Note: the PDK is modified. The flow below ran on ASAP7 with modified .lib files, in which the cells' delays, pin capacitances and power were randomly rescaled. The results are therefore not those of the original ASAP7. The other PDK files (.lef, .gds, wire RC) are unchanged.

$ cat config.mk
export PLATFORM = asap7
export DESIGN_NAME = join_recv_arbiter
export DESIGN_NICKNAME = d
export VERILOG_FILES = /design/src/rtl/join_recv_arbiter.sv
export SDC_FILE = /design/constraint.sdc
export NUM_CORES = 1
export LEC_CHECK = 0
export ABC_AREA = 1
export BC_NLDM_LIB_FILES = /design/modified/asap7sc7p5t_AO_RVT_FF_nldm_211120.lib /design/modified/asap7sc7p5t_INVBUF_RVT_FF_nldm_220122.lib /design/modified/asap7sc7p5t_OA_RVT_FF_nldm_211120.lib /design/modified/asap7sc7p5t_SIMPLE_RVT_FF_nldm_211120.lib /design/modified/asap7sc7p5t_SEQ_RVT_FF_nldm_220123.lib
export BUFFER_PORTS_ARGS = -buffer_cell BUFx2_ASAP7_75t_R
export CAP_MARGIN = 20
export CORE_UTILIZATION = 38
export CORNER = BC
export DETAILED_ROUTE_END_ITERATION = 8
export PLACE_DENSITY = 0.74
export SYNTH_ARGS = -nofsm -noshare
export SYNTH_HDL_FRONTEND = slang
export SYNTH_SLANG_ARGS = --single-unit
$ cat constraint.sdc
# times in ps, capacitances in fF
create_clock -name m_axis_aclk -period 140 [get_ports m_axis_aclk]
set_input_delay 35 -clock m_axis_aclk [delete_from_list [all_inputs] [get_ports m_axis_aclk]]
set_output_delay 35 -clock m_axis_aclk [all_outputs]
set_load 0.5 [all_outputs]
$ cat src/rtl/join_recv_arbiter.sv
// join_recv_arbiter: round-robin merge of per-channel receive streams into one
// AXI-Stream toward the DMA. Each grant covers a fixed-length burst framed by
// m_axis_tlast; every beat is tagged with its source channel on m_axis_tid.
// Optional build macro JOIN_ARB_TIMEOUT_EN adds a stall timeout that releases a
// grant whose channel stops presenting data, plus the timeout pulse output.
//
// state | meaning
// IDLE  | scanning tvalid from rr_ptr for the next channel to grant
// BURST | granted channel muxed straight through until its tlast handshake
module join_recv_arbiter #(
  parameter int Channel    = 4,
  parameter int ID_WIDTH   = 2,
  parameter int DATA_WIDTH = 64
`ifdef JOIN_ARB_TIMEOUT_EN
  ,
  parameter int TIMEOUT    = 256
`endif
) (
  input  logic                          m_axis_aclk,
  input  logic                          m_axis_aresetn,
  input  logic [15:0]                   burst_len,
  input  logic [Channel-1:0]            s_axis_tvalid,
  output logic [Channel-1:0]            s_axis_tready,
  input  logic [Channel*DATA_WIDTH-1:0] s_axis_tdata,
  output logic                          m_axis_tvalid,
  input  logic                          m_axis_tready,
  output logic [DATA_WIDTH-1:0]         m_axis_tdata,
  output logic                          m_axis_tlast,
  output logic [ID_WIDTH-1:0]           m_axis_tid,
  output logic                          busy
`ifdef JOIN_ARB_TIMEOUT_EN
  ,
  output logic                          timeout
`endif
);

  typedef enum logic {IDLE = 1'b0, BURST = 1'b1} state_t;

  state_t              state_q, state_d;
  logic [ID_WIDTH-1:0] rr_ptr_q, rr_ptr_d;
  logic [ID_WIDTH-1:0] grant_q, grant_d;
  logic [15:0]         cnt_q, cnt_d;
  logic [15:0]         len_q, len_d;
  logic                busy_q;
  logic                scan_hit;
  logic [ID_WIDTH-1:0] scan_idx;
  logic [ID_WIDTH-1:0] grant_next;
  logic                hs;

`ifdef JOIN_ARB_TIMEOUT_EN
  localparam int STALL_W = $clog2(TIMEOUT + 1);
  logic [STALL_W-1:0] stall_q, stall_d;
  logic               timeout_q, timeout_d;
  assign timeout = timeout_q;
`endif

  // Round-robin scan: first valid channel at or after rr_ptr, wrapping.
  always_comb begin
    scan_hit = 1'b0;
    scan_idx = '0;
    for (int i = 0; i < Channel; i++) begin
      if (!scan_hit && s_axis_tvalid[(int'(rr_ptr_q) + i) % Channel]) begin
        scan_hit = 1'b1;
        scan_idx = ID_WIDTH'((int'(rr_ptr_q) + i) % Channel);
      end
    end
  end

  assign grant_next    = (grant_q == ID_WIDTH'(Channel - 1)) ? '0 : grant_q + 1'b1;
  assign m_axis_tdata  = s_axis_tdata[int'(grant_q)*DATA_WIDTH +: DATA_WIDTH];
  assign m_axis_tid    = grant_q;
  assign m_axis_tvalid = (state_q == BURST) && s_axis_tvalid[grant_q];
  assign m_axis_tlast  = (state_q == BURST) && (cnt_q == len_q - 16'd1);
  assign hs            = m_axis_tvalid && m_axis_tready;
  assign busy          = busy_q;

  // Next-state logic and the ready fan-out back to the granted channel.
  always_comb begin
    state_d       = state_q;
    rr_ptr_d      = rr_ptr_q;
    grant_d       = grant_q;
    cnt_d         = cnt_q;
    len_d         = len_q;
    s_axis_tready = '0;
`ifdef JOIN_ARB_TIMEOUT_EN
    stall_d       = '0;
    timeout_d     = 1'b0;
`endif
    case (state_q)
      IDLE: begin
        if (scan_hit) begin
          grant_d = scan_idx;
          len_d   = (burst_len == 16'd0) ? 16'd1 : burst_len;
          cnt_d   = '0;
          state_d = BURST;
        end
      end
      BURST: begin
        s_axis_tready[grant_q] = m_axis_tready;
        if (hs) begin
          cnt_d = cnt_q + 16'd1;
          if (m_axis_tlast) begin
            state_d  = IDLE;
            rr_ptr_d = grant_next;
            cnt_d    = '0;
          end
        end
`ifdef JOIN_ARB_TIMEOUT_EN
        if (!hs) begin
          stall_d = stall_q;
          if (!s_axis_tvalid[grant_q]) begin
            stall_d = stall_q + 1'b1;
            // Leaving on the cycle the counter would reach TIMEOUT.
            if (stall_q == STALL_W'(TIMEOUT - 1)) begin
              stall_d   = '0;
              state_d   = IDLE;
              rr_ptr_d  = grant_next;
              cnt_d     = '0;
              timeout_d = 1'b1;
            end
          end
        end
`endif
      end
      default: state_d = IDLE;
    endcase
  end

  // State and datapath registers; reset can land mid-burst and simply drops it.
  always_ff @(posedge m_axis_aclk or negedge m_axis_aresetn) begin
    if (!m_axis_aresetn) begin
      state_q  <= IDLE;
      rr_ptr_q <= '0;
      grant_q  <= '0;
      cnt_q    <= '0;
      len_q    <= 16'd1;
      busy_q   <= 1'b0;
`ifdef JOIN_ARB_TIMEOUT_EN
      stall_q   <= '0;
      timeout_q <= 1'b0;
`endif
    end else begin
      state_q  <= state_d;
      rr_ptr_q <= rr_ptr_d;
      grant_q  <= grant_d;
      cnt_q    <= cnt_d;
      len_q    <= len_d;
      busy_q   <= (state_d == BURST);
`ifdef JOIN_ARB_TIMEOUT_EN
      stall_q   <= stall_d;
      timeout_q <= timeout_d;
`endif
    end
  end

endmodule

$ cat asap7_excerpts/config.mk
# From asap7/config.mk (excerpt)
# A value set with ?= is a default, which the design's own settings replace.
export DONT_USE_CELLS          = *x1p*_ASAP7* *xp*_ASAP7*
export DONT_USE_CELLS          += SDF* ICG*
export PLACE_DENSITY ?= 0.60
export MIN_ROUTING_LAYER       ?= M2
export MIN_CLK_ROUTING_LAYER   ?= M4
export MAX_ROUTING_LAYER       ?= M7
$ cat asap7_excerpts/tech.lef
# From asap7/lef/asap7_tech_1x_201209.lef (excerpt)
LAYER M1
  TYPE ROUTING ;
  DIRECTION VERTICAL ;
  PITCH 0.036 ;
  WIDTH 0.018 ;
END M1
LAYER M2
  TYPE ROUTING ;
  DIRECTION HORIZONTAL ;
  WIDTH 0.018 ;
  PITCH 0.045 0.036 ;
END M2
LAYER M3
  TYPE ROUTING ;
  DIRECTION VERTICAL ;
  PITCH 0.036 ;
  WIDTH 0.018 ;
END M3
LAYER M4
  TYPE ROUTING ;
  DIRECTION HORIZONTAL ;
  PITCH 0.048 ;
  WIDTH 0.024 ;
END M4
LAYER M5
  TYPE ROUTING ;
  DIRECTION VERTICAL ;
  PITCH 0.048 ;
  WIDTH 0.024 ;
END M5
LAYER M6
  TYPE ROUTING ;
  DIRECTION HORIZONTAL ;
  PITCH 0.064 ;
  WIDTH 0.032 ;
END M6
LAYER M7
  TYPE ROUTING ;
  DIRECTION VERTICAL ;
  PITCH 0.064 ;
  WIDTH 0.032 ;
  TYPE ROUTING ;
  DIRECTION VERTICAL ;
END M7
# From asap7/lef/asap7sc7p5t_28_R_1x_220121a.lef (excerpt)
SITE asap7sc7p5t
  CLASS CORE ;
  SIZE 0.054 BY 0.270 ;
END asap7sc7p5t
$ cat asap7_excerpts/setRC.tcl
# From asap7/setRC.tcl (excerpt)
# kohm/um and fF/um, for estimates until the routed wires are extracted.
set_layer_rc -layer M2 -resistance 4.62311E-02 -capacitance 1.84542E-01
set_layer_rc -layer M3 -resistance 3.63251E-02 -capacitance 1.53955E-01
set_layer_rc -layer M4 -resistance 2.03083E-02 -capacitance 1.89434E-01
set_layer_rc -layer M5 -resistance 1.93005E-02 -capacitance 1.71593E-01
set_layer_rc -layer M6 -resistance 1.18619E-02 -capacitance 1.76146E-01
set_layer_rc -layer M7 -resistance 1.25311E-02 -capacitance 1.47030E-01
set_wire_rc -signal -resistance 3.23151E-02 -capacitance 1.73323E-01
set_wire_rc -clock -resistance 5.13971E-02 -capacitance 1.44549E-01
$ cat asap7_excerpts/modified/cells.lib
/* modified .lib: these are not the original PDK's values */
/* An excerpt, not the whole library; the values are the modified ones that the flow read. Cells:
   for some kinds of gate, the type with the most instances after synthesis of run 1. It also covers
   part of the worst setup path after synthesis of run 1. Some of that path's arcs have their delay
   table, with only the index points near the path's slews and loads. Of an arc's conditions, only
   those that set its delay on the path are kept. Further tables are examples, with their first few
   index points only. Units and nominal conditions, the same in each file, are given once.
   Everything else is left out. */
/* /design/modified/asap7sc7p5t_AO_RVT_FF_nldm_211120.lib (modified) */
library (asap7sc7p5t_AO_RVT_FF_nldm_211120) {
  delay_model : table_lookup;
  capacitive_load_unit (1,ff);
  leakage_power_unit : "1pW";
  time_unit : "1ps";
  voltage_unit : "1V";
  nom_voltage : 0.77;
  lu_table_template (delay_template_7x7_x1) {
    variable_1 : input_net_transition;
    variable_2 : total_output_net_capacitance;
  }
  power_lut_template (power_template_7x7_x1) {
    variable_1 : input_transition_time;
    variable_2 : total_output_net_capacitance;
  }
  cell (AO221x1_ASAP7_75t_R) {
    area : 0.1458;
    leakage_power () {
      value : 69.8707;
    }
    pin (Y) {
      direction : output;
      function : "(A1 * A2) + (B1 * B2) + (C)";
      internal_power () {
        related_pin : "C";
        when : "(!A1 * !A2 * !B1 * !B2)";
        rise_power (power_template_7x7_x1) {
          index_1 ("5, 10");
          index_2 ("0.72, 1.44, 2.88");
          values ( \
            "0.113963, 0.118528, 0.1236", \
            "0.11062, 0.114971, 0.118962" \
          );
        }
      }
    }
    pin (A1) {
      direction : input;
      capacitance : 0.519154;
    }
    pin (A2) {
      direction : input;
      capacitance : 0.48531;
    }
    pin (B1) {
      direction : input;
      capacitance : 0.564731;
    }
    pin (B2) {
      direction : input;
      capacitance : 0.53221;
    }
    pin (C) {
      direction : input;
      capacitance : 0.529068;
    }
  }
  cell (AO22x1_ASAP7_75t_R) {
    area : 0.13122;
    pin (Y) {
      direction : output;
      function : "(A1 * A2) + (B1 * B2)";
      timing () {
        related_pin : "B1";
        timing_sense : positive_unate;
        timing_type : combinational;
        when : "(!A1 * A2 * B2)";
        cell_fall (delay_template_7x7_x1) {
          index_1 ("5, 10, 20");
          index_2 ("0.72, 1.44");
          values ( \
            "13.069, 14.7982", \
            "14.0914, 15.8171", \
            "16.398, 18.1068" \
          );
        }
      }
    }
    pin (A1) {
      direction : input;
      capacitance : 0.41097;
    }
    pin (A2) {
      direction : input;
      capacitance : 0.446582;
    }
    pin (B1) {
      direction : input;
      capacitance : 0.435091;
    }
    pin (B2) {
      direction : input;
      capacitance : 0.461468;
    }
  }
}
/* /design/modified/asap7sc7p5t_INVBUF_RVT_FF_nldm_220122.lib (modified) */
library (asap7sc7p5t_INVBUF_RVT_FF_nldm_211120) {
  lu_table_template (delay_template_7x7_x1) {
    variable_1 : input_net_transition;
    variable_2 : total_output_net_capacitance;
  }
  cell (BUFx2_ASAP7_75t_R) {
    area : 0.0729;
    leakage_power () {
      value : 78.2807;
    }
    pin (Y) {
      direction : output;
      function : "A";
    }
    pin (A) {
      direction : input;
      capacitance : 0.467404;
    }
  }
  cell (BUFx6f_ASAP7_75t_R) {
    area : 0.1458;
    pin (Y) {
      direction : output;
      function : "A";
      timing () {
        related_pin : "A";
        timing_sense : positive_unate;
        timing_type : combinational;
        cell_fall (delay_template_7x7_x1) {
          index_1 ("5, 10, 20");
          index_2 ("2.88, 5.76");
          values ( \
            "7.69699, 8.77338", \
            "8.82097, 9.88951", \
            "10.8508, 11.9359" \
          );
        }
      }
    }
    pin (A) {
      direction : input;
      capacitance : 1.07986;
    }
  }
  cell (INVx1_ASAP7_75t_R) {
    area : 0.04374;
    leakage_power () {
      value : 40.1179;
    }
    pin (Y) {
      direction : output;
      function : "!A";
    }
    pin (A) {
      direction : input;
      capacitance : 0.663205;
    }
  }
  cell (INVx4_ASAP7_75t_R) {
    area : 0.08748;
    pin (Y) {
      direction : output;
      function : "!A";
      timing () {
        related_pin : "A";
        timing_sense : negative_unate;
        timing_type : combinational;
        cell_rise (delay_template_7x7_x1) {
          index_1 ("5, 10");
          index_2 ("2.88, 5.76");
          values ( \
            "4.42076, 6.16754", \
            "5.67201, 7.70921" \
          );
        }
      }
    }
    pin (A) {
      direction : input;
      capacitance : 2.5155;
    }
  }
}
/* /design/modified/asap7sc7p5t_OA_RVT_FF_nldm_211120.lib (modified) */
library (asap7sc7p5t_OA_RVT_FF_nldm_211120) {
  lu_table_template (delay_template_7x7_x1) {
    variable_1 : input_net_transition;
    variable_2 : total_output_net_capacitance;
  }
  cell (OAI21x1_ASAP7_75t_R) {
    area : 0.11664;
    leakage_power () {
      value : 105.311;
    }
    pin (Y) {
      direction : output;
      function : "(!A1 * !A2) + (!B)";
      timing () {
        related_pin : "A1";
        timing_sense : negative_unate;
        timing_type : combinational;
        cell_rise (delay_template_7x7_x1) {
          index_1 ("5, 10");
          index_2 ("0.72, 1.44");
          values ( \
            "5.18439, 6.48723", \
            "6.20807, 7.49047" \
          );
        }
      }
    }
    pin (A1) {
      direction : input;
      capacitance : 1.01615;
    }
    pin (A2) {
      direction : input;
      capacitance : 0.884714;
    }
    pin (B) {
      direction : input;
      capacitance : 1.13069;
    }
  }
}
/* /design/modified/asap7sc7p5t_SIMPLE_RVT_FF_nldm_211120.lib (modified) */
library (asap7sc7p5t_SIMPLE_RVT_FF_nldm_250407) {
  lu_table_template (delay_template_7x7) {
    variable_1 : input_net_transition;
    variable_2 : total_output_net_capacitance;
  }
  power_lut_template (power_template_7x7) {
    variable_1 : input_transition_time;
    variable_2 : total_output_net_capacitance;
  }
  cell (AND2x2_ASAP7_75t_R) {
    area : 0.08748;
    cell_leakage_power : 84.0783;
    leakage_power () {
      value : 84.0783;
    }
    pin (Y) {
      direction : output;
      function : "(A * B)";
      timing () {
        related_pin : "A";
        timing_sense : positive_unate;
        timing_type : combinational;
        cell_rise (delay_template_7x7) {
          index_1 ("5, 10");
          index_2 ("1.44, 2.88");
          values ( \
            "7.1833, 8.4133", \
            "7.66277, 8.89159" \
          );
        }
      }
    }
    pin (A) {
      direction : input;
      capacitance : 0.441111;
    }
    pin (B) {
      direction : input;
      capacitance : 0.450069;
    }
  }
  cell (NAND2x1_ASAP7_75t_R) {
    area : 0.08748;
    cell_leakage_power : 75.2135;
    leakage_power () {
      value : 75.2135;
    }
    pin (Y) {
      direction : output;
      function : "(!A) + (!B)";
      timing () {
        related_pin : "A";
        timing_sense : negative_unate;
        timing_type : combinational;
        cell_rise (delay_template_7x7) {
          index_1 ("5, 10, 20");
          index_2 ("0.72, 1.44");
          values ( \
            "6.04885, 7.61062", \
            "7.3273, 8.8984", \
            "9.58955, 11.4589" \
          );
        }
      }
    }
    pin (A) {
      direction : input;
      capacitance : 1.04661;
    }
    pin (B) {
      direction : input;
      capacitance : 1.04813;
    }
  }
  cell (NOR2x1_ASAP7_75t_R) {
    area : 0.08748;
    cell_leakage_power : 53.6713;
    leakage_power () {
      value : 53.6713;
    }
    pin (Y) {
      direction : output;
      function : "(!A * !B)";
      timing () {
        related_pin : "B";
        timing_sense : negative_unate;
        timing_type : combinational;
        cell_fall (delay_template_7x7) {
          index_1 ("5, 10");
          index_2 ("0.72, 1.44, 2.88");
          values ( \
            "3.45875, 4.55279, 6.6366", \
            "4.25624, 5.44339, 7.54752" \
          );
        }
      }
      internal_power () {
        related_pin : "B";
        rise_power (power_template_7x7) {
          index_1 ("5, 10, 20");
          index_2 ("0.72, 1.44, 2.88");
          values ( \
            "0.670194, 0.685682, 0.698139", \
            "0.652973, 0.665818, 0.682745", \
            "0.649931, 0.656448, 0.667243" \
          );
        }
      }
    }
    pin (A) {
      direction : input;
      capacitance : 0.926024;
    }
    pin (B) {
      direction : input;
      capacitance : 0.938561;
    }
  }
  cell (OR2x2_ASAP7_75t_R) {
    area : 0.08748;
    cell_leakage_power : 123.887;
    leakage_power () {
      value : 123.887;
    }
    pin (Y) {
      direction : output;
      function : "(A) + (B)";
      timing () {
        related_pin : "A";
        timing_sense : positive_unate;
        timing_type : combinational;
        cell_rise (delay_template_7x7) {
          index_1 ("5, 10, 20");
          index_2 ("1.44, 2.88");
          values ( \
            "6.85618, 7.98672", \
            "7.60531, 8.73293", \
            "9.01723, 10.1448" \
          );
        }
      }
    }
    pin (A) {
      direction : input;
      capacitance : 0.407624;
    }
    pin (B) {
      direction : input;
      capacitance : 0.40615;
    }
  }
  cell (TIEHIx1_ASAP7_75t_R) {
    area : 0.04374;
    cell_leakage_power : 1.57402;
    leakage_power () {
      value : 1.57402;
    }
    pin (H) {
      direction : output;
      function : "1";
    }
  }
  cell (XOR2x2_ASAP7_75t_R) {
    area : 0.16038;
    cell_leakage_power : 156.143;
    leakage_power () {
      value : 156.143;
    }
    pin (Y) {
      direction : output;
      function : "(A * !B) + (!A * B)";
      timing () {
        related_pin : "A";
        timing_sense : non_unate;
        timing_type : combinational;
        cell_rise (delay_template_7x7) {
          index_1 ("5, 10");
          index_2 ("1.44, 2.88, 5.76");
          values ( \
            "11.266, 12.5269, 14.6733", \
            "11.9817, 13.2445, 15.3905" \
          );
        }
      }
    }
    pin (A) {
      direction : input;
      capacitance : 0.886285;
    }
    pin (B) {
      direction : input;
      capacitance : 0.962749;
    }
  }
}
/* /design/modified/asap7sc7p5t_SEQ_RVT_FF_nldm_220123.lib (modified) */
library (asap7sc7p5t_SEQ_RVT_FF_nldm_220123) {
  lu_table_template (delay_template_7x7) {
    variable_1 : input_net_transition;
    variable_2 : total_output_net_capacitance;
  }
  power_lut_template (passive_power_template_7x1) {
    variable_1 : input_transition_time;
  }
  cell (DFFASRHQNx1_ASAP7_75t_R) {
    area : 0.37908;
    leakage_power () {
      value : 316.514;
    }
    pin (QN) {
      direction : output;
      function : "IQN";
      timing () {
        related_pin : "CLK";
        timing_sense : non_unate;
        timing_type : rising_edge;
        cell_fall (delay_template_7x7) {
          index_1 ("5, 10");
          index_2 ("0.72, 1.44");
          values ( \
            "21.183, 23.4556", \
            "22.0717, 24.3472" \
          );
        }
      }
    }
    pin (CLK) {
      direction : input;
      capacitance : 0.437742;
      internal_power () {
        when : "(!D * !RESETN * !SETN * !QN)";
        rise_power (passive_power_template_7x1) {
          index_1 ("5, 10, 20");
          values ( \
            "0.357915, 0.352736, 0.34772" \
          );
        }
      }
    }
    pin (D) {
      direction : input;
      capacitance : 0.542383;
    }
    pin (RESETN) {
      direction : input;
      capacitance : 0.698531;
    }
    pin (SETN) {
      direction : input;
      capacitance : 1.01308;
    }
    ff (IQN,IQNN) {
      clear : "!SETN";
      clocked_on : "CLK";
      next_state : "!D";
      preset : "!RESETN";
    }
  }
}
Results with the modified .lib:
# ---- Word-level counts from Yosys, hierarchy flattened
# Index checks and enable logic that the tools add are counted.
dict set report op_classes {
  bitwise_logic 5
  n_eq_ne 4
  addsub 6
  shifts 1
  n_lt_le_gt_ge 6
  n_reduce_logical 17
  muxes 34
}
# op count
set op_table {}
lappend op_table {{$shiftx A256 B9 Y64} 1}
lappend op_table {{$mux W16} 4}
lappend op_table {{$pmux W16 S2} 1}
lappend op_table {{$add A16 B1 Y16 const B} 1}
lappend op_table {{$eq A16 B16 Y1} 1}
lappend op_table {{$logic_not A16 Y1} 1}
lappend op_table {{$mux W1} 16}
lappend op_table {{$sub A16 B1 Y16 const B} 1}
lappend op_table {{$lt A3 B4 Y1 const B} 3}
lappend op_table {{$bmux W1 S2} 5}
lappend op_table {{$mux W2} 5}
lappend op_table {{$logic_and A1 B1 Y1} 7}
lappend op_table {{$lt A2 B3 Y1 const B} 2}
lappend op_table {{$reduce_or A2 Y1} 3}
lappend op_table {{$add A2 B1 Y2 const B} 2}
lappend op_table {{$add A2 B2 Y2 const B} 2}
lappend op_table {{$and A4 B4 Y4} 1}
lappend op_table {{$mux W4} 1}
lappend op_table {{$reduce_and A2 Y1} 2}
lappend op_table {{$and A1 B1 Y1 const A} 3}
lappend op_table {{$logic_not A1 Y1} 3}
lappend op_table {{$reduce_and A3 Y1} 1}
lappend op_table {{$demux W1 S2} 1}
lappend op_table {{$eq A2 B2 Y1 const B} 1}
lappend op_table {{other kinds (5)} 5}
dict set report totals {
  register_bits 37
  elab_cells 78
  output_inout_bits 73
  inputBits 279
}

# ---- Logic depth before layout (Yosys ltp)
# Gate-level depths: netlist of run 1.
dict set report logic_depth {
  depth_word 16
  depth_mapped 11
  ltp_nobuf 10
}

# ---- Worst setup path after synthesis of run 1
# Ideal clock, no wire load.
dict set report synth_timing {
  kind {register to output}
  start {register grant_q[1] (netlist: m_axis_tid[1])}
  end {output m_axis_tdata[18]}
  path_slack_ps 10.6
  path_stages_with_launch 8
  path_buffers 3
  t_required_ps 105.0
  arrival_time_ps 94.4
  cell_sequence {DFFASRHQNx1 -> BUFx6f -> INVx4 -> NOR2x1 -> BUFx2 -> BUFx2 -> AO22x1 -> AO221x1}
}
dict set report synth_via {
  elab_chain_len 1
}
# element line
set synth_lines {}
lappend synth_lines {{start: declaration} 41} ;# logic [ID_WIDTH-1:0] grant_q, grant_d;
lappend synth_lines {{start signal: assignment} 145} ;# grant_q <= grant_d;
lappend synth_lines {{$shiftx A256 B9 Y64} 70} ;# assign m_axis_tdata = s_axis_tdata[int'(grant_q)*DATA_WIDTH +: DATA_WIDTH];
lappend synth_lines {{end: declaration} 27} ;# output logic [DATA_WIDTH-1:0] m_axis_tdata,
# Every way passes these cells.

# ---- Worst setup path after layout of run 1
dict set report layout_timing {
  start {register grant_q[1] (netlist: m_axis_tid[1])}
  end {output m_axis_tdata[1]}
}
# Same word-level chain as after synthesis.

# ---- Use of the excerpt's cells after synthesis of run 1
# cell_type count total_area_um2
set synth_cell_usage {}
lappend synth_cell_usage {AO221x1 64 9.331}
lappend synth_cell_usage {AO22x1 64 8.398}
lappend synth_cell_usage {DFFASRHQNx1 37 14.026}
lappend synth_cell_usage {NOR2x1 37 3.237}
lappend synth_cell_usage {AND2x2 36 3.149}
lappend synth_cell_usage {BUFx2 34 2.479}
lappend synth_cell_usage {INVx1 21 0.919}
lappend synth_cell_usage {XOR2x2 19 3.047}
lappend synth_cell_usage {OAI21x1 14 1.633}
lappend synth_cell_usage {NAND2x1 7 0.612}
lappend synth_cell_usage {OR2x2 5 0.437}
lappend synth_cell_usage {BUFx6f 2 0.292}
lappend synth_cell_usage {INVx4 1 0.087}
lappend synth_cell_usage {TIEHIx1 1 0.044}
lappend synth_cell_usage {{other types (21)} 121 14.595}
lappend synth_cell_usage {total 463 62.286}

# ---- Worst setup path after synthesis of run 1, arc by arc
# Ideal clock, no wire load.
dict set report synth_launch {
  kind {register to output}
  launch_clock_arrival_ps 0.0
}
# cell_type arc edges input_transition_ps fanout load_fF arc_delay_ps
set synth_path_arcs {}
lappend synth_path_arcs {DFFASRHQNx1 CLK->QN rise->fall 0.0 1 1.08 21.4}
lappend synth_path_arcs {BUFx6f A->Y fall->fall 9.7 5 5.46 9.7}
lappend synth_path_arcs {INVx4 A->Y fall->rise 5.3 4 2.99 4.6}
lappend synth_path_arcs {NOR2x1 B->Y rise->fall 5.6 4 2.03 5.5}
lappend synth_path_arcs {BUFx2 A->Y fall->fall 8.9 10 4.43 12.5}
lappend synth_path_arcs {BUFx2 A->Y fall->fall 9.3 10 4.30 12.5}
lappend synth_path_arcs {AO22x1 B1->Y fall->fall 9.1 1 0.53 13.5}
lappend synth_path_arcs {AO221x1 C->Y fall->fall 5.4 1 0.50 14.8}
dict set report synth_capture {
  arrival_time_ps 94.4
  t_required_ps 105.0
  path_slack_ps 10.6
}

Results with the modified .lib:
==> metrics.txt, run 1 <==
min Tclk post-route 162 ps; num ports 352; share of layout cells above drive strength 1 63.7%; fin nets 1,176; Slew HR 76.5%; final WL 2590 um; Placed Cells 941; Port-buffer cells 351; H-tree depth 2; status finished, violations left; Crit Path Max Fanout 13; RSZ-0062 raised after global routing yes; failing checks negative setup slack; most frequent cells in the layout BUFx2 (315), BUFx3 (81), AO221x1 (64); Worst path max stage delay 29 ps; via/cell ratio 7.06; die width 14.8 um; Hold Crit Class input port to register; antenna viol nets, final 0; Cells after Synth 463; Wirelength per Cell 2.61 um; Core Box Area 162 sq um; setup ws final -22.1 ps; CP top delay family compound AO/OA/AOI/OAI gates; maxcap violations 0; sequential area share after synthesis 22.5%; Pre-antenna DRT Iters 4; Layout area overhead 61.3%; clock skew 2.21 ps; P_leak 59.3 nW; WS Path Type register to primary output; Placer Congestion 0.688; largest net degree at the start of global routing 38; most common cell after layout, fill and taps aside BUFx2; FP Rows 47; Die H 14.8 um; flops & latches, synth 37; Clock Tree Buf Depth 2; critical path, cell by cell INVx4 -> NOR2x2 -> BUFx6f -> AO22x2 -> AO221x1 -> BUFx2; maximum VDD drop 5.17 mV; DRC viols 0; worst-margin pin slew 75.3 ps; Fin. Hold Viols 0; total global-route track usage 13.6%; global-route wire length before repair 3640 um; Syn Area/Cell 0.135 sq um; Worst-path clk slew 12 ps; final setup fails 84; Critical-path top delay cell DFFASRHQNx1; Worst Setup Start Kind register; PwrDens 16,600 mW/mm^2; Crit. End Element primary output; Fmax 6.17 GHz; Mapped Area 62.3 sq um; Starting Density 38.5%; TritonCTS Sinks 37; Congestion Overflow GR 0; top_reg_cell synth DFFASRHQNx1; asr flop ratio synth 100%; Hold Slack 17.9 ps; Clk Latency, worst-skew pair 27 ps; DRT iter0 DRCs 279; HPWL after DPL 2150 um; Crit path required time 105 ps; part of the cycle the worst path needs 116%; clock tree from TritonCTS done; vias in the first global route 6,531; non-filler cells, final 992; synth warn 1; crit path DAT 127 ps; count of different cell masters after synthesis 35; crit path buf inv count 3; diode count 0; via count 7,002; Clock Root Buffer BUFx4; number of buffers created by CTS 5; Pins Over Slew Limit 0; total die area 219 sq um
## where the power goes
part	leakage [nW]	internal [mW]	total (mW)	switching, mW
Combinational	51.7	0.621	0.999	0.378
Sequential	7.16	0.412	0.464	0.0515
Clock	0.462	0.0862	0.208	0.122
Total	59.3	1.12	1.67	0.551
## synth_stat cells (2+ instances only)
| library cell | count | share of area [%] |
|---|---|---|
| OAI22x1 | 2 | 0.47 |
| AND2x4 | 3 | 0.70 |
| XOR2x1 | 12 | 3.4 |
| OR4x1 | 4 | 0.66 |
| BUFx3 | 2 | 0.28 |
| AOI21x1 | 4 | 0.75 |
| XOR2x2 | 19 | 4.9 |
| AO221x1 | 64 | 15 |
| OR2x2 | 5 | 0.70 |
| AND3x1 | 29 | 4.1 |
| OAI21x1 | 14 | 2.6 |
| INVx1 | 21 | 1.5 |
| DFFASRHQNx1 | 37 | 23 |
| AO22x1 | 64 | 13 |
| XNOR2x2 | 11 | 2.8 |
| BUFx2 | 34 | 4.0 |
| AND4x1 | 3 | 0.49 |
| AND2x2 | 36 | 5.1 |
| NAND3x1 | 2 | 0.51 |
| NAND2x1 | 7 | 0.98 |
| NOR2x2 | 16 | 3.7 |
| AO21x2 | 2 | 0.33 |
| NOR2x1 | 37 | 5.2 |
| INVx2 | 3 | 0.28 |
| BUFx6f | 2 | 0.47 |
| OA21x2 | 3 | 0.49 |
| AO21x1 | 18 | 2.5 |
| BUFx12f | 2 | 0.84 |
## worst register-to-register path, delay by kind of cell (launching register included)
kind	cells	stage delay, ps
flip-flops	1	29
XOR/XNOR	1	9
AO/OA/AOI/OAI	3	29
buffers and inverters	5	47
AND/OR/NAND/NOR	4	27
## per-stage QoR
| stage | setup TNS, ps | instance area [sq um] | power [mW] | utilization [%] | setup slack [ps] |
|---|---|---|---|---|---|
| final | -1324 | 100 | 1.67 | 62.1 | -22.1 |
| after global routing | -1652 | 100 | 1.73 | 62.1 | -24.7 |
| after CTS | -1150 | 98.5 | 1.64 | 60.9 | -20.5 |
| after detailed placement | 0 | 92.8 | 1.36 | 57.4 | 0.0770 |
| after global placement | 0 | 92.8 | 1.36 | 57.4 | 2.30 |
| after floorplan | 0 | 63.9 | 1.03 | - | 10.6 |
## path summary, 6_finish.rpt
path	start	to	slack [ps]	depth (start not counted)
min in group asynchronous	m_axis_aresetn	cnt_q[3]	23	1
max	m_axis_tid[1]	m_axis_tdata[1]	-22	6
max in group asynchronous	m_axis_aresetn	len_q[0]	95	1
min reg2reg	busy	busy	25	1
max reg2reg	m_axis_tid[1]	cnt_q[10]	-9	13
min	burst_len[6]	len_q[6]	18	2
## layer usage
metal  track usage (%)  wire (um)  share of wire [%]
M3                25.0       1070                 41
M6                   0          2              0.077
M5                9.38        347                 13
M2                26.4        689                 27
M4                6.63        479                 19
M7                   0          0                  0
## flip-flops by register name (all words and copies together), names as in the netlist
signal,count
m_axis_tid,2
busy,1
cnt_q,16
rr_ptr_q,2
len_q,16
## logic make-up (layout without fill, tap and decap cells)
logic type / after synthesis / count (layout) / synth area share [%]
AO/OA/AOI/OAI: 172 / 172 / 35.9
AND/OR/NAND/NOR: 145 / 146 / 22.8
buffers and inverters: 66 / 464 / 7.63
XOR/XNOR: 42 / 42 / 11.1
flip-flops: 37 / 37 / 22.5
other: 1 / 37 / 0.0702
## timing repair
action / in CTS / in global routing
cloned: 10 / 2
pin swaps: 13 / 9
hold buffers: 0 / 0
setup buffers: 23 / 9
gates resized for setup: 86 / 34
setup endpoints to repair: 66 / 82
## layout make-up
type / count / area (sq um)
clock buffers: 6 / 0.583
clock inverters: 2 / 0.117
fillers: 874 / 61.3
inverters: 26 / 1.31
multi-input cells: 360 / 44.7
flip-flops and latches: 37 / 14.0
well taps: 94 / 2.74
tie cells: 37 / 1.62
repair buffers: 430 / 35.3
Note: power is estimated with default switching activity, not from simulation.
==> run 2: changes to the inputs <==
- SKIP_LAST_GASP: default -> 1
Results with the modified .lib:
==> run 2 against run 1 <==
  * The flow still finishes with violations (negative setup slack)
  * Clock power about the same
  * Hold slack about the same
  * Clock skew about the same
  * Non-clock buffer count is 1 higher
  * Die area stayed put
  * Cell count is 0.10% higher
  * Flip-flop and latch count did not move
  * Setup slack worse by 0.18 ps
  * Sequential share of layout area rose by 0.071 points
  * Design area is 0.51% lower
  * Fmax down 0.11%
  * Routed wire length is 0.15% higher
  * Critical endpoint unchanged
  * Largest cell class unchanged
  * Largest power group unchanged
==> metrics.txt, run 2 (synthesis gave the netlist of run 1 again) <==
status finished, violations left; failing checks negative setup slack; maxcap violations 0 (unchanged); Clock Tree Buf Depth 2 (unchanged); final WL 2590 um (+0.15%); P_leak 58.7 nW (-0.96%); Congestion Overflow GR 0 (unchanged); FP Rows 47 (unchanged); Clock Root Buffer BUFx4; H-tree depth 2 (unchanged); share of layout cells above drive strength 1 63.0% (-0.74 points); Crit path required time 105 ps (about the same); critical path, cell by cell INVx4 -> NOR2x2 -> BUFx6f -> AO22x1 -> AO221x1 -> BUFx2; global-route wire length before repair 3630 um (-0.11%); most common cell after layout, fill and taps aside BUFx2; Core Box Area 162 sq um (unchanged); WS Path Type register to primary output; Placed Cells 941 (unchanged); number of buffers created by CTS 5 (unchanged); PwrDens 16,500 mW/mm^2 (-0.65%); die width 14.8 um (unchanged); Worst-path clk slew 12 ps (about the same); Hold Crit Class input port to register; Die H 14.8 um (unchanged); Port-buffer cells 351 (unchanged); Clk Latency, worst-skew pair 27 ps (about the same); total die area 219 sq um (unchanged); clock skew 2.21 ps (+0.00172 ps); pre-CTS setup slack 0.0770 ps (unchanged); setup ws final -22.3 ps (-0.178 ps); via count 6,981 (-0.30%); Placer Congestion 0.688 (unchanged); Wirelength per Cell 2.61 um (about the same); via/cell ratio 7.03 (-0.40%); clock tree from TritonCTS done; worst-margin pin slew 76.4 ps (+1.09 ps); Crit. End Element primary output; Fmax 6.16 GHz (-0.11%); RSZ-0062 raised after global routing yes; non-filler cells, final 993 (+0.10%); Worst Setup Start Kind register; min Tclk post-route 162 ps (+0.178 ps); HPWL after DPL 2150 um (unchanged); final setup fails 73 (-13%); Pins Over Slew Limit 0 (unchanged); diode count 0 (unchanged); Crit Path Max Fanout 13 (unchanged); Fin. Hold Viols 0 (unchanged); crit path buf inv count 3 (unchanged); Pre-antenna DRT Iters 4 (unchanged); fin nets 1,177 (+0.085%); largest net degree at the start of global routing 38 (unchanged); part of the cycle the worst path needs 116% (+0.13 points); Post-CTS Hold Buffers 0 (unchanged); Largest regs cnt_q: 16 flops, len_q: 16 flops; total global-route track usage 13.6% (about the same); crit path DAT 127 ps (about the same); maximum VDD drop 5.16 mV (-0.15%); DRC viols 0 (unchanged); Starting Density 38.5% (unchanged); DRT iter0 DRCs 256 (-8.2%); most frequent cells in the layout BUFx2 (337), AO221x1 (64), BUFx3 (64); num ports 352 (unchanged); CP top delay family compound AO/OA/AOI/OAI gates; vias in the first global route 6,527 (-0.061%); Critical-path top delay cell DFFASRHQNx1; Worst path max stage delay 29 ps (about the same); antenna viol nets, final 0 (unchanged); Slew HR 76.1% (-0.34 points); Layout area overhead 60.4%; TritonCTS Sinks 37 (unchanged)
==> run 2: changes by cell type in the layout (fill, tap and decap cells not counted), sizes merged <==
cell  change
BUF       +1
==> run 2: power by group <==
group	total (mW)	switching (mW)	internal [mW]	leakage, nW
Combinational	0.980	0.375	0.606	51.1
Sequential	0.464	0.0515	0.412	7.16
Clock	0.207	0.121	0.0862	0.462
Total	1.65	0.547	1.10	58.7
==> run 2: what timing repair did <==
item	CTS	global route
gates cloned	10	3
setup endpoints to repair	66	82
setup buffers	23	9
resized for setup	58	29
pin swaps	12	14
==> run 2: routing by layer <==
layer | part of all wire (%) | routed length, um | vias to the layer above | GRT usage, %
M7 | 0 | 0 | - | 0
M6 | 0 | 0 | 0 | 0
M5 | 13 | 342 | 0 | 9.40
M4 | 18 | 458 | 230 | 6.68
M3 | 41 | 1070 | 681 | 25.1
M2 | 28 | 718 | 3514 | 26.2
M1 | - | - | 2556 | -
==> run 2: cell type report <==
| type | instances | area [sq um] |
|---|---|---|
| flip-flops and latches | 37 | 14.0 |
| multi-input cells | 360 | 44.4 |
| inverters | 26 | 1.30 |
| clock inverters | 2 | 0.117 |
| tie cells | 37 | 1.62 |
| well taps | 94 | 2.74 |
| clock buffers | 6 | 0.583 |
| repair buffers | 431 | 35.1 |
| fillers | 877 | 61.8 |
==> run 2: stage by stage <==
step                      cell area (sq um)  power (mW)  hold WS, ps  utilization (%)  TNS [ps]
final                                  99.9        1.65         17.9             61.8     -1252
after CTS                              98.1        1.63         18.3             60.7     -1159
after global routing                   99.9        1.71         17.5             61.8     -1546
after floorplan                        63.9        1.03         20.0                -         0
after global placement                 92.8        1.36         24.9             57.4         0
after detailed placement               92.8        1.36         25.1             57.4         0
==> run 2: worst paths after layout <==
check | slack [ps] | from | cells past startpoint | end
min reg2reg | 25 | busy | 1 | busy
max | -22 | m_axis_tid[1] | 6 | m_axis_tdata[1]
min in group asynchronous | 23 | m_axis_aresetn | 1 | cnt_q[3]
max reg2reg | -2 | m_axis_tid[1] | 12 | cnt_q[10]
max in group asynchronous | 95 | m_axis_aresetn | 1 | len_q[0]
min | 18 | burst_len[6] | 2 | len_q[6]
==> run 2: worst register-to-register path, stage by stage, from the launching register on <==
cell	delay [ps]
DFFASRHQNx1	29
INVx4	9
NOR2x2	9
BUFx6f	11
AO21x1	12
BUFx3	8
OAI21x1	8
OAI21x1	10
BUFx6f	10
AND3x1	7
AND2x2	8
XOR2x1	9
NOR2x2	4
==> run 3: changes to the inputs <==
- GPL_ROUTABILITY_DRIVEN: default -> 0
- SETUP_SLACK_MARGIN: default -> 20.0
Results with the modified .lib:
==> run 3 against run 2 <==
  * The flow still finishes with violations (negative setup slack)
  * Total power increased by 2.9%
  * Clock skew increased by 0.27 ps
  * Critical path depth increased by 1
  * Global-route usage increased by 0.27 points
  * Setup slack got worse by 1.9 ps
  * Register-to-register slack improved by 2 ps
  * Non-clock buffer count increased by 13
  * Largest power group unchanged
==> metrics.txt, run 3 (synthesis gave the netlist of run 1 again) <==
Starting Density 38.5% (unchanged); Clock Root Buffer BUFx4; Worst-path clk slew 10 ps (-2 ps); TritonCTS Sinks 37 (unchanged); flop-to-flop setup slack -0.5 ps (+2 ps); Pre-antenna DRT Iters 6 (+2); final setup fails 70 (-4.1%); global-route wire length before repair 3650 um (+0.44%); share of layout cells above drive strength 1 66.4% (+3.4 points); Hold Crit Class input port to register; via/cell ratio 7.15 (+1.7%); Die H 14.8 um (unchanged); Fin. Hold Viols 0 (unchanged); die width 14.8 um (unchanged); maximum VDD drop 5.82 mV (+13%); Core Box Area 162 sq um (unchanged); Worst R2R Start m_axis_tid[1]; FF-to-FF End cnt_q[10]; Worst Setup Start Kind register; most common cell after layout, fill and taps aside BUFx2; num ports 352 (unchanged); via count 7,199 (+3.1%); Crit. End Element primary output; FP Rows 47 (unchanged); setup ws final -24.2 ps (-1.91 ps); H-tree depth 2 (unchanged); fin nets 1,192 (+1.3%); sequential cell area 14.0 sq um (unchanged); Placed Cells 939 (-0.21%); Congestion Overflow GR 0 (unchanged); clock tree from TritonCTS done; CP Capture Point m_axis_tdata[22]; pre-CTS setup slack -0.112 ps (-0.189 ps); Clk Latency, worst-skew pair 27 ps (about the same); Fmax 6.09 GHz (-1.2%); DRC viols 0 (unchanged); Largest regs cnt_q: 16 flops, len_q: 16 flops; P_leak 62.6 nW (+6.6%); area of the multi-input gates 45.4 sq um (+2.2%); worst-margin pin slew 74.8 ps (-1.66 ps); RSZ-0062 raised after global routing yes; status finished, violations left; clock skew 2.48 ps (+0.270 ps); Layout area overhead 66.2%; total global-route track usage 13.9% (+0.27 points); WS Path Type register to primary output; fill count 864 (-1.5%); DRT iter0 DRCs 257 (+0.39%); Slew HR 76.6% (+0.52 points); min Tclk post-route 164 ps (+1.91 ps); Pins Over Slew Limit 0 (unchanged); part of the cycle the worst path needs 117% (+1.4 points); cells on worst reg2reg path 12 (unchanged); Wirelength per Cell 2.65 um (+1.6%); Post-CTS Hold Buffers 0 (unchanged); Crit Path Max Fanout 6 (-7); number of buffers created by CTS 5 (unchanged); HPWL after DPL 2160 um (+0.33%); Port-buffer cells 351 (unchanged); diode count 0 (unchanged); vias in the first global route 6,624 (+1.5%); largest net degree at the start of global routing 38 (unchanged); crit path DAT 129 ps (+2 ps); most frequent cells in the layout BUFx2 (311), BUFx3 (89), AO221x1 (64); final WL 2670 um (+3.0%); Crit path required time 105 ps (about the same); setup TNS -1398 ps (-146 ps); failing checks negative setup slack; antenna viol nets, final 0 (unchanged); non-filler cells, final 1,007 (+1.4%); maxcap violations 0 (unchanged); critical path startpoint m_axis_tid[1]; PwrDens 16,400 mW/mm^2 (-0.65%); Clock Tree Buf Depth 2 (unchanged); total die area 219 sq um (unchanged); Final Util 64.0% (+2.2 points)
run 3: cell count changes in the layout (fill, tap and decap cells not counted), sizes merged:
cell and delta:
NOR2 +2, INV -2, BUF +14
run 3: worst min path at each step:
stage                    from        to  slack (ps)  depth (start not counted)
2_1_floorplan  m_axis_aresetn  len_q[0]          20                          0
3_3_place_gp             busy      busy          26                          1
3_5_place_dp             busy      busy          26                          1
4_1_cts          burst_len[5]  len_q[5]          19                          2
5_1_grt          burst_len[6]  len_q[6]          18                          2
6_report         burst_len[4]  len_q[4]          19                          2
run 3: worst max-delay path, stage by stage (launching register included):
cell	delay, ps
DFFASRHQNx1	25
BUFx6f	10
INVx6	5
NOR2x2	9
BUFx6f	11
AO22x1	13
AO221x1	17
BUFx3	8
run 3: final cells by class:
cell class / count / share of cell area [%]
Inverter: 26 / 1.31
Tap cell: 94 / 2.65
Clock buffer: 7 / 0.676
Multi-Input combinational cell: 362 / 43.9
Sequential cell: 37 / 13.6
Timing Repair Buffer: 444 / 36.4
Tie cell: 37 / 1.56
run 3: per-stage QoR:
stage	instance area, sq um	hold slack (ps)	total power [mW]
detailed placement	93.3	26.3	1.36
global placement	93.3	25.6	1.35
finish	104	19.1	1.70
floorplan	65.4	20.0	1.04
CTS	100	18.6	1.66
global route	104	18.0	1.76
run 3: power breakdown:
group | leakage (nW) | switching [mW] | total (mW) | internal [mW]
clock | 0.460 | 0.113 | 0.209 | 0.0967
sequential | 7.16 | 0.0569 | 0.470 | 0.413
combinational | 55.0 | 0.388 | 1.02 | 0.632
total | 62.6 | 0.558 | 1.70 | 1.14
run 3: repair_timing:
| action | in CTS | in global routing |
|---|---|---|
| pin swaps | 31 | 22 |
| setup buffers | 30 | 10 |
| gates cloned | 14 | 7 |
| endpoints found under the setup margin | 91 | 106 |
| gates resized for setup | 86 | 70 |
run 3: layer usage:
layer | vias up | global-route usage, % | wire [um]
M1 | 2586 | - | -
M3 | 765 | 24.7 | 1080
M2 | 3580 | 26.7 | 724
M7 | - | 0 | 0
M4 | 266 | 7.09 | 492
M6 | 0 | 0 | 0
M5 | 2 | 10.5 | 372
